Note: the PDK is modified. The flow below ran on IHP SG13G2 with a modified .lib file, in which the cells' delays, pin capacitances and power were randomly rescaled. The results are therefore not those of the original IHP SG13G2. The other PDK files (.lef, .gds, wire RC) are unchanged.

File: src/rtl/cla_slice_sequencer.sv
// Multi-cycle wide adder that time-shares one external SLICE-bit CLA slice.
// Chunks are fed LSB first, and the slice carry-out is registered as the
// carry-in for the next chunk.
// Ports:
//   clk, rst_n           clock, asynchronous active-low reset
//   start, a, b, cin     request and operands, captured when accepted in IDLE
//   busy, done           busy in RUN/DONE; done is a one-cycle result-valid pulse
//   sum, cout, overflow  assembled result, held until the next accepted start
//   slice_a/b/cin        chunk fed to the external slice (0 outside RUN)
//   slice_s, slice_cout  combinational result returned by the slice
module cla_slice_sequencer #(
  parameter int unsigned WIDTH = 16,
  parameter int unsigned SLICE = 4
) (
  input  logic             clk,
  input  logic             rst_n,
  input  logic             start,
  input  logic [WIDTH-1:0] a,
  input  logic [WIDTH-1:0] b,
  input  logic             cin,
  output logic             busy,
  output logic             done,
  output logic [WIDTH-1:0] sum,
  output logic             cout,
  output logic             overflow,
  output logic [SLICE-1:0] slice_a,
  output logic [SLICE-1:0] slice_b,
  output logic             slice_cin,
  input  logic [SLICE-1:0] slice_s,
  input  logic             slice_cout
);

  localparam int unsigned NSLICE = WIDTH / SLICE;
  localparam int unsigned IDXW   = (NSLICE > 1) ? $clog2(NSLICE) : 1;
  localparam logic [IDXW-1:0] LAST_IDX = IDXW'(NSLICE - 1);

  typedef enum logic [1:0] {
    S_IDLE = 2'd0,
    S_RUN  = 2'd1,
    S_DONE = 2'd2
  } state_t;

  state_t            state_q, state_d;
  logic [WIDTH-1:0]  a_reg, b_reg;
  logic              carry;
  logic [IDXW-1:0]   idx;

  // State register
  always_ff @(posedge clk or negedge rst_n) begin
    if (!rst_n) state_q <= S_IDLE;
    else        state_q <= state_d;
  end

  // Next-state logic
  always_comb begin
    state_d = state_q;
    unique case (state_q)
      S_IDLE:  if (start) state_d = S_RUN;
      S_RUN:   if (idx == LAST_IDX) state_d = S_DONE;
      S_DONE:  state_d = S_IDLE;
      default: state_d = S_IDLE;
    endcase
  end

  // Datapath and registered status outputs
  always_ff @(posedge clk or negedge rst_n) begin
    if (!rst_n) begin
      a_reg    <= '0;
      b_reg    <= '0;
      carry    <= 1'b0;
      idx      <= '0;
      sum      <= '0;
      cout     <= 1'b0;
      overflow <= 1'b0;
      busy     <= 1'b0;
      done     <= 1'b0;
    end else begin
      busy <= (state_d != S_IDLE);
      done <= (state_d == S_DONE);
      unique case (state_q)
        S_IDLE: begin
          if (start) begin
            a_reg <= a;
            b_reg <= b;
            carry <= cin;
            idx   <= '0;
          end
        end
        S_RUN: begin
          sum[idx*SLICE +: SLICE] <= slice_s;
          carry <= slice_cout;
          idx   <= idx + IDXW'(1);
          if (idx == LAST_IDX) begin
            cout <= slice_cout;
            // Top chunk's sum MSB is the result sign bit
            overflow <= (a_reg[WIDTH-1] == b_reg[WIDTH-1]) &&
                        (slice_s[SLICE-1] != a_reg[WIDTH-1]);
          end
        end
        default: ;
      endcase
    end
  end

  // Slice feed comes only from registered state; forced to zero outside RUN
  always_comb begin
    slice_a   = '0;
    slice_b   = '0;
    slice_cin = 1'b0;
    if (state_q == S_RUN) begin
      slice_a   = a_reg[idx*SLICE +: SLICE];
      slice_b   = b_reg[idx*SLICE +: SLICE];
      slice_cin = carry;
    end
  end

endmodule
File: config.mk
export PLATFORM = ihp-sg13g2
export DESIGN_NAME = cla_slice_sequencer
export DESIGN_NICKNAME = d
export VERILOG_FILES = /design/src/rtl/cla_slice_sequencer.sv
export SDC_FILE = /design/constraint.sdc
export NUM_CORES = 1
export LEC_CHECK = 0
export ABC_AREA = 0
export BUFFER_PORTS_ARGS = -buffer_cell sg13g2_buf_4
export CAP_MARGIN = 20
export CORE_AREA = 20 20 109 134
export DETAILED_ROUTE_END_ITERATION = 7
export DIE_AREA = 0 0 129 154
export GPL_ROUTABILITY_DRIVEN = 1
export LIB_FILES = /design/modified/sg13g2_stdcell_typ_1p20V_25C.lib
export PLACE_DENSITY_LB_ADDON = 0.05
export SYNTH_ARGS = -nofsm -noshare
export SYNTH_HDL_FRONTEND = slang
export SYNTH_SLANG_ARGS = --single-unit
File: constraint.sdc
create_clock -name clk -period 1.4 [get_ports clk]
set_clock_uncertainty 0.2 [all_clocks]
set_input_delay 0.28 -clock clk [delete_from_list [all_inputs] [get_ports clk]]
set_output_delay 0.28 -clock clk [all_outputs]
set_load 0.005 [all_outputs]
File: ihp-sg13g2_excerpts/config.mk
# Some lines of ihp-sg13g2/config.mk
# A value set with ?= is a default, which the design's own settings replace.
export DONT_USE_CELLS += \
sg13g2_lgcp_1 \
sg13g2_sighold \
sg13g2_slgcp_1 \
sg13g2_dfrbp_2
export IO_PLACER_V ?= Metal2
export IO_PLACER_H ?= Metal3
export CORE_MARGIN ?= 17.5
export PLACE_DENSITY ?= 0.65
export MIN_ROUTING_LAYER    ?= Metal2
export MAX_ROUTING_LAYER    ?= Metal5
File: ihp-sg13g2_excerpts/tech.lef
# Some lines of ihp-sg13g2/lef/sg13g2_tech.lef
LAYER Metal2
  TYPE ROUTING ;
  DIRECTION VERTICAL ;
  PITCH 0.48 ;
  WIDTH 0.20 ;
END Metal2
LAYER Metal3
  TYPE ROUTING ;
  DIRECTION HORIZONTAL ;
  PITCH 0.42 ;
  WIDTH 0.20 ;
END Metal3
LAYER Metal4
  TYPE ROUTING ;
  DIRECTION VERTICAL ;
  PITCH 0.48 ;
  WIDTH 0.20 ;
END Metal4
LAYER Metal5
  TYPE ROUTING ;
  DIRECTION HORIZONTAL ;
  PITCH 0.42 ;
  WIDTH 0.20 ;
END Metal5
# Some lines of ihp-sg13g2/lef/sg13g2_stdcell.lef
SITE CoreSite
  CLASS CORE ;
  SIZE 0.48 BY 3.78 ;
END CoreSite
File: ihp-sg13g2_excerpts/setRC.tcl
# Some lines of ihp-sg13g2/setRC.tcl
# Resistance in kohm and capacitance in pF, per um of wire. Final timing uses extracted values instead.
set_layer_rc -layer Metal2 -resistance 2.53519E-03 -capacitance 1.69121E-04
set_layer_rc -layer Metal3 -resistance 1.54329E-03 -capacitance 1.82832E-04
set_layer_rc -layer Metal4 -resistance 6.31424E-04 -capacitance 1.66454E-04
set_layer_rc -layer Metal5 -resistance 6.84051E-04 -capacitance 8.57431E-05
set_wire_rc -signal -resistance 2.07259E-03 -capacitance 1.73072E-04
set_wire_rc -clock -resistance 2.48603E-03 -capacitance 1.44812E-04
File: ihp-sg13g2_excerpts/modified/cells.lib
/* Modified .lib (not the original IHP SG13G2 values) */
/* An excerpt, not the whole library; the values are the modified ones that the flow read. It holds,
   for a selection of cell families, the type with the most instances after synthesis. It also
   covers part of the worst setup path after synthesis. Delay tables are given for some arcs of that
   path, cut to the rows and columns near its slews and loads. Where several tables fit an arc's
   edges, the slowest sets its delay; tables that set no delay on this path are left out. The other
   tables are samples, cut to their first index points. Other cells, attributes and tables are
   omitted. */
/* /design/modified/sg13g2_stdcell_typ_1p20V_25C.lib (modified) */
library (sg13g2_stdcell_typ_1p20V_25C) {
  delay_model : table_lookup;
  capacitive_load_unit (1,pf);
  leakage_power_unit : "1pW";
  time_unit : "1ns";
  voltage_unit : "1V";
  nom_voltage : 1.2;
  power_lut_template (POWER_7x7ds1) {
    variable_1 : input_transition_time;
    variable_2 : total_output_net_capacitance;
  }
  lu_table_template (TIMING_DELAY_7x7ds1) {
    variable_1 : input_net_transition;
    variable_2 : total_output_net_capacitance;
  }
  power_lut_template (passive_POWER_7x1ds1) {
    variable_1 : input_transition_time;
  }
  cell (sg13g2_a21o_1) {
    area : 12.7008;
    cell_leakage_power : 115.556;
    pin (X) {
      direction : "output";
      function : "((A1*A2)+B1)";
      max_capacitance : 0.3;
      timing () {
        related_pin : "A1";
        timing_sense : positive_unate;
        timing_type : combinational;
        cell_rise (TIMING_DELAY_7x7ds1) {
          index_1 ("0.0186, 0.0966, 0.174");
          index_2 ("0.001, 0.0234, 0.039");
          values ( \
            "0.0839994, 0.157518, 0.203292", \
            "0.121309, 0.194957, 0.240709", \
            "0.14775, 0.222566, 0.268353" \
          );
        }
      }
    }
    pin (A1) {
      direction : "input";
      capacitance : 0.00328827;
    }
    pin (A2) {
      direction : "input";
      capacitance : 0.00339688;
    }
    pin (B1) {
      direction : "input";
      capacitance : 0.00318427;
    }
  }
  cell (sg13g2_and2_1) {
    area : 9.072;
    cell_leakage_power : 133.482;
    pin (X) {
      direction : "output";
      function : "(A*B)";
      max_capacitance : 0.3;
      timing () {
        related_pin : "B";
        timing_sense : positive_unate;
        timing_type : combinational;
        cell_rise (TIMING_DELAY_7x7ds1) {
          index_1 ("0.0186, 0.0966, 0.174, 0.3294");
          index_2 ("0.001, 0.0234, 0.039");
          values ( \
            "0.0531483, 0.10478, 0.137473", \
            "0.0763365, 0.128561, 0.161295", \
            "0.092145, 0.145267, 0.178045", \
            "0.114948, 0.169964, 0.202682" \
          );
        }
      }
      internal_power () {
        related_pin : "B";
        rise_power (POWER_7x7ds1) {
          index_1 ("0.0186, 0.0966, 0.174");
          index_2 ("0.001, 0.0234, 0.039");
          values ( \
            "0.00810521, 0.00852266, 0.0085251", \
            "0.00784949, 0.00822319, 0.00832311", \
            "0.00780291, 0.00811442, 0.00815047" \
          );
        }
      }
    }
    pin (A) {
      direction : "input";
      capacitance : 0.0032799;
    }
    pin (B) {
      direction : "input";
      capacitance : 0.00327159;
    }
  }
  cell (sg13g2_buf_2) {
    area : 9.072;
    cell_leakage_power : 123.451;
    pin (X) {
      direction : "output";
      function : "A";
      max_capacitance : 0.6;
      timing () {
        related_pin : "A";
        timing_sense : positive_unate;
        timing_type : combinational;
        cell_rise (TIMING_DELAY_7x7ds1) {
          index_1 ("0.0186, 0.0966, 0.174");
          index_2 ("0.001, 0.0468, 0.078");
          values ( \
            "0.0605538, 0.136298, 0.183564", \
            "0.100989, 0.177901, 0.225115", \
            "0.127152, 0.205663, 0.25295" \
          );
        }
      }
    }
    pin (A) {
      direction : "input";
      capacitance : 0.0024883;
    }
  }
  cell (sg13g2_dfrbpq_1) {
    area : 48.9888;
    cell_leakage_power : 372.677;
    pin (Q) {
      direction : "output";
      function : "IQ";
      max_capacitance : 0.3;
      timing () {
        related_pin : "CLK";
        timing_sense : non_unate;
        timing_type : rising_edge;
        cell_rise (TIMING_DELAY_7x7ds1) {
          index_1 ("0.0186, 0.0966, 0.174");
          index_2 ("0.001, 0.0234, 0.039");
          values ( \
            "0.118797, 0.168383, 0.201303", \
            "0.147351, 0.197374, 0.230382", \
            "0.16686, 0.21679, 0.24979" \
          );
        }
      }
    }
    pin (CLK) {
      direction : "input";
      capacitance : 0.00401604;
      internal_power () {
        rise_power (passive_POWER_7x1ds1) {
          index_1 ("0.0186, 0.0966, 0.174");
          values ( \
            "0.0134771, 0.0130058, 0.013038" \
          );
        }
      }
    }
    pin (D) {
      direction : "input";
      capacitance : 0.00205845;
    }
    pin (RESET_B) {
      direction : "input";
      capacitance : 0.00737566;
    }
    ff (IQ,IQN) {
      clear : "RESET_B'";
      clocked_on : "CLK";
      next_state : "D";
    }
  }
  cell (sg13g2_inv_1) {
    area : 5.4432;
    cell_leakage_power : 60.4831;
    pin (Y) {
      direction : "output";
      function : "!(A)";
      max_capacitance : 0.3;
      timing () {
        related_pin : "A";
        timing_sense : negative_unate;
        timing_type : combinational;
        cell_rise (TIMING_DELAY_7x7ds1) {
          index_1 ("0.0186, 0.0966, 0.174");
          index_2 ("0.001, 0.0234");
          values ( \
            "0.0207703, 0.0857459", \
            "0.0402317, 0.128653", \
            "0.0499539, 0.16264" \
          );
        }
      }
    }
    pin (A) {
      direction : "input";
      capacitance : 0.00395708;
    }
  }
  cell (sg13g2_mux2_1) {
    area : 18.144;
    cell_leakage_power : 184.754;
    pin (X) {
      direction : "output";
      function : "(!S*A0)+(S*A1)";
      max_capacitance : 0.3;
      timing () {
        related_pin : "S";
        timing_sense : negative_unate;
        timing_type : combinational;
        when : "(A0 * !A1)";
        cell_fall (TIMING_DELAY_7x7ds1) {
          index_1 ("0.0186, 0.0966, 0.174");
          index_2 ("0.001, 0.0234");
          values ( \
            "0.158012, 0.23334", \
            "0.196071, 0.271317", \
            "0.220323, 0.295434" \
          );
        }
      }
      internal_power () {
        related_pin : "S";
        rise_power (POWER_7x7ds1) {
          index_1 ("0.0186, 0.0966");
          index_2 ("0.001, 0.0234, 0.039");
          values ( \
            "0.0058999, 0.00614729, 0.00616517", \
            "0.00584053, 0.00607537, 0.00611333" \
          );
        }
      }
    }
    pin (A0) {
      direction : "input";
      capacitance : 0.00389277;
    }
    pin (A1) {
      direction : "input";
      capacitance : 0.00403845;
    }
    pin (S) {
      direction : "input";
      capacitance : 0.00707043;
    }
  }
  cell (sg13g2_nand2_1) {
    area : 7.2576;
    cell_leakage_power : 43.8726;
    pin (Y) {
      direction : "output";
      function : "!(A*B)";
      max_capacitance : 0.3;
      timing () {
        related_pin : "A";
        timing_sense : negative_unate;
        timing_type : combinational;
        cell_rise (TIMING_DELAY_7x7ds1) {
          index_1 ("0.0186, 0.0966");
          index_2 ("0.001, 0.0234, 0.039");
          values ( \
            "0.0213549, 0.0816487, 0.12229", \
            "0.0410833, 0.121742, 0.163834" \
          );
        }
      }
    }
    pin (A) {
      direction : "input";
      capacitance : 0.00360741;
    }
    pin (B) {
      direction : "input";
      capacitance : 0.00372265;
    }
  }
  cell (sg13g2_nor2b_1) {
    area : 9.072;
    pin (Y) {
      direction : "output";
      function : "!(A+!B_N)";
      max_capacitance : 0.3;
      timing () {
        related_pin : "B_N";
        timing_sense : positive_unate;
        timing_type : combinational;
        cell_rise (TIMING_DELAY_7x7ds1) {
          index_1 ("0.0186, 0.0966");
          index_2 ("0.001, 0.0234, 0.039");
          values ( \
            "0.0905822, 0.256031, 0.369172", \
            "0.132841, 0.298601, 0.412091" \
          );
        }
      }
    }
    pin (A) {
      direction : "input";
      capacitance : 0.00385899;
    }
    pin (B_N) {
      direction : "input";
      capacitance : 0.00299103;
    }
  }
  cell (sg13g2_nor2b_2) {
    area : 12.7008;
    cell_leakage_power : 214.65;
    pin (Y) {
      direction : "output";
      function : "!(A+!B_N)";
      max_capacitance : 0.6;
    }
    pin (A) {
      direction : "input";
      capacitance : 0.00748658;
    }
    pin (B_N) {
      direction : "input";
      capacitance : 0.00353822;
    }
  }
  cell (sg13g2_o21ai_1) {
    area : 9.072;
    cell_leakage_power : 68.3856;
    pin (Y) {
      direction : "output";
      function : "!((A1+A2)*B1)";
      max_capacitance : 0.3;
      timing () {
        related_pin : "A1";
        timing_sense : negative_unate;
        timing_type : combinational;
        cell_rise (TIMING_DELAY_7x7ds1) {
          index_1 ("0.0186, 0.0966, 0.174");
          index_2 ("0.001, 0.0234");
          values ( \
            "0.0521364, 0.174429", \
            "0.0743717, 0.199705", \
            "0.0888295, 0.221337" \
          );
        }
      }
    }
    pin (A1) {
      direction : "input";
      capacitance : 0.00404586;
    }
    pin (A2) {
      direction : "input";
      capacitance : 0.00400872;
    }
    pin (B1) {
      direction : "input";
      capacitance : 0.00385156;
    }
  }
}
(results with the modified .lib)
The excerpt's cells in the synthesized netlist
instances and area
  cell             number  area of all instances (sq um)
  dfrbpq_1         56      2,743.4
  mux2_1           49      889.1
  and2_1           10      90.7
  buf_2            5       45.4
  nand2_1          4       29.0
  nor2b_2          3       38.1
  o21ai_1          3       27.2
  a21o_1           2       25.4
  nor2b_1          2       18.1
  inv_1            2       10.9
  other types (8)  20      411.8
  total            156     4,329.1

Slew, load and delay along the worst setup path after synthesis
No wires, ideal clock.

start of the path
  kind = input -> register
  arrival at the input port = 0.2800 ns

arc by arc
  cell     pins      edge in and out  slew at the input (ns)  fanout  load capacitance (pF)  arc delay (ns)
  nor2b_1  B_N -> Y  rise -> rise     0.0000                  2       0.0072                 0.1262
  and2_1   B -> X    rise -> rise     0.1020                  1       0.0025                 0.0810
  buf_2    A -> X    rise -> rise     0.0199                  6       0.0290                 0.1075
  buf_2    A -> X    rise -> rise     0.0750                  10      0.0714                 0.2036
  mux2_1   S -> X    rise -> fall     0.1661                  1       0.0021                 0.2215

end of the path
  arrival = 1.0197 ns
  required time = 1.1057 ns
  path slack = 0.0860 ns

(results with the modified .lib)
==> results.toml <==
[status]
run_status = "complete, but fails checks"
violations = "negative setup slack"

[synth]
synth_top_cell_area_share_pct = 63.4
ys_seq_elements = 56
netlist_top_cells_area = "sg13g2_dfrbpq_1, sg13g2_mux2_1, sg13g2_mux4_1, sg13g2_and2_1, sg13g2_buf_2"
synth_cells = 156
synth_largest_area_cell = "sg13g2_dfrbpq_1"
yosysSeqAreaShare_pct = 63.4
mappedNetlistNets = 197
synth_area_mm2 = 0.00433
syn_area_per_cell_um2 = 27.8
ys_types = 18
yosysWarningCount = 1

[routing]
detail_route.vias_per_cell = 5.56
routedWlPerCell_um = 30.8
drt_pass1_iterations = 4
route.vias.total = 1512
drt-total-wl_um = 8380
postRouteAntennaNets = 0
residual_drc = 0
dr.first_iter.drc_count = 47

[sta]
worst_hold_slack_ns = 0.0185
finalWorstSetupSlack_ns = -0.0235
post-route-min-period_ns = 1.42
layout_worst_path_cycle_share_pct = 102
hold_violations = 0
drv_fanout = 0
maxSlewViolCount = 0
max_clk_rate_mhz = 702
final_report_setup_violation_count = 7
tightest_slew_ns = 0.284
grt_setup_unrepaired = "true"
slew_headroom_pct = 88.7

[die]
initial_utilization_pct = 44.5
die_width_um = 129
dieHeight_um = 154
core-area_mm2 = 0.00973
die_area_mm2 = 0.0199
io-pin-count = 70
well_tap_count = 0
fp-row-count = 29

[global_routing]
grt.busiest_layer = "Metal2"
globalRouteTotalUtil_pct = 6.03
grt_first_pass_wirelength_um = 12500
grt.metal4_usage_pct = 0
global_route.overflow_total = 0
grt_start_max_net_pins = 9
globalRoutemetal2Util_pct = 15.9
gr-usage-metal3_pct = 8.93
number_of_antenna_violations_at_the_first_check_in_global_routing = 0
via_count_of_the_first_global_routing_pass = 1687

[final_layout]
share_of_layout_cells_above_drive_strength_1_pct = 38.6
fillCellCount = 455
multi_input_gate_area_mm2 = 0.00150
finished_layout_cells = 272
regArea_mm2 = 0.00275
finish.net_count = 315
layout.cells.most_common_list = "sg13g2_buf_4, sg13g2_dfrbpq_1, sg13g2_mux2_1"
diodes = 0
syn_to_final_growth_pct = 42.5
layout_commonest_cell = "sg13g2_buf_4"

[worst_setup_path]
cp_max_fo = 5
critPathSlowestCell = "sg13g2_mux4_1"
critical-path-top-delay-family = "multiplexers"
end_kind = "output port"
critPathMaxStageDelay_ns = 0.25
worst-setup-path-type = "flop to output port"
crit_arrival_ns = 0.94
worstSetupStartpointType = "flop"
cp_num_buf_inv = 2
crit_path_cells = "buf_8 -> mux4_1 -> and2_1 -> buf_4"
worst_ep_required_time_ns = 0.92

[place]
numPortBuffers = 69
hpwlAfterDp_um = 6670
dpl_worst_slack_ns = 0.0264
gp_congestion = 0.525
dp_cells = 242

[job]
max_cap_viol_count = 0

[pwr]
total_power_density_per_cell_area_mw_per_mm2 = 1140
power_uw = 7000
p_sw_share_pct = 22.5
cell_internal_pwr_uw = 5420
p_comb_share_pct = 30.3
maximum_vdd_ir_drop_mv = 7.61
clock_network_fraction_of_total_power_pct = 8.0
switching_power_uw = 1580
power.leakage_uw = 0.162
sequentialPowerShare_pct = 61.7

[clocking]
cts-root-buf = "sg13g2_buf_4"
cts_buffers = 9
insertion_delay_ns = 0.26
tritoncts = "done"
cts.path.max_buffers = 2
cts_htree_levels = 3
number_of_clock_sinks = 56
path_clk_slew_ns = 0.06

[worst_hold_path]
hold_path_class = "primary input to flop"
## area by class of cell
type                            instances  share of cell area (%)
Timing Repair Buffer                  116                    28.8
Sequential cell                        56                    44.6
Multi-Input combinational cell         89                    24.3
Inverter                                2                   0.177
Clock buffer                            9                    2.12
## worst register-to-register path, stage by stage, from the launching register on
cell and delay [ns]:
sg13g2_dfrbpq_2 0.15, sg13g2_nor2b_2 0.15, sg13g2_nor2b_2 0.17, sg13g2_buf_1 0.11
sg13g2_nand2_1 0.20, sg13g2_mux2_1 0.21
## path summary, 6_finish.rpt
check	from	end	slack, ns	cells after the start
setup / recovery	idx[0]	slice_a[3]	-0.02	4
hold / removal	a[5]	a_reg[5]	0.02	2
setup reg to reg	state_q[0]	sum[11]	0.11	5
hold reg to reg	carry	carry	0.05	2
max in group asynchronous	rst_n	b_reg[4]	0.22	4
min in group asynchronous	rst_n	b_reg[6]	0.42	2
## layer usage
metal	wire, um	vias to the layer above
Metal1	-	849
Metal2	4880	655
Metal3	3480	8
Metal4	24	0
Metal5	0	-
## metrics by stage
step	area, um2	util, %	setup TNS [ns]
global route	6170	63.4	-0.564
finish	6170	63.4	-0.0997
global placement	5560	57.2	0
floorplan	4330	-	0
detailed placement	5560	57.2	0
CTS	5850	60.1	-0.198
## power by group through the flow
stage,combinational [uW],clock (uW),sequential [uW]
global route,2300,634,4390
detailed placement,1900,0,4360
finish,2120,561,4320
CTS,2070,578,4330
floorplan,1080,0,4250
global placement,1850,0,4330
## cell usage after synthesis (all sizes together)
cell type  count
mux4           8
a22oi          2
mux2          49
a21o           2
inv            2
o21ai          3
dfrbpq        56
nand2          4
buf            9
a21oi          1
and2          10
nand2b         1
nor2b          5
and3           1
nor2           3
## kinds of logic after synthesis
family,synth area share [%]
multiplexers,27.6
flip-flops,63.4
AND/OR/NAND/NOR,5.16
buffers and inverters,1.97
AO/OA/AOI/OAI,1.93
## timing repair
item	CTS	global route
endpoints found under the setup margin	9	13
hold endpoints to repair	0	19
resized for setup	16	2
setup buffers	4	1
pin swaps	2	1
hold buffers	0	16
gates cloned	0	0
Note: power is estimated with default switching activity, not from simulation.
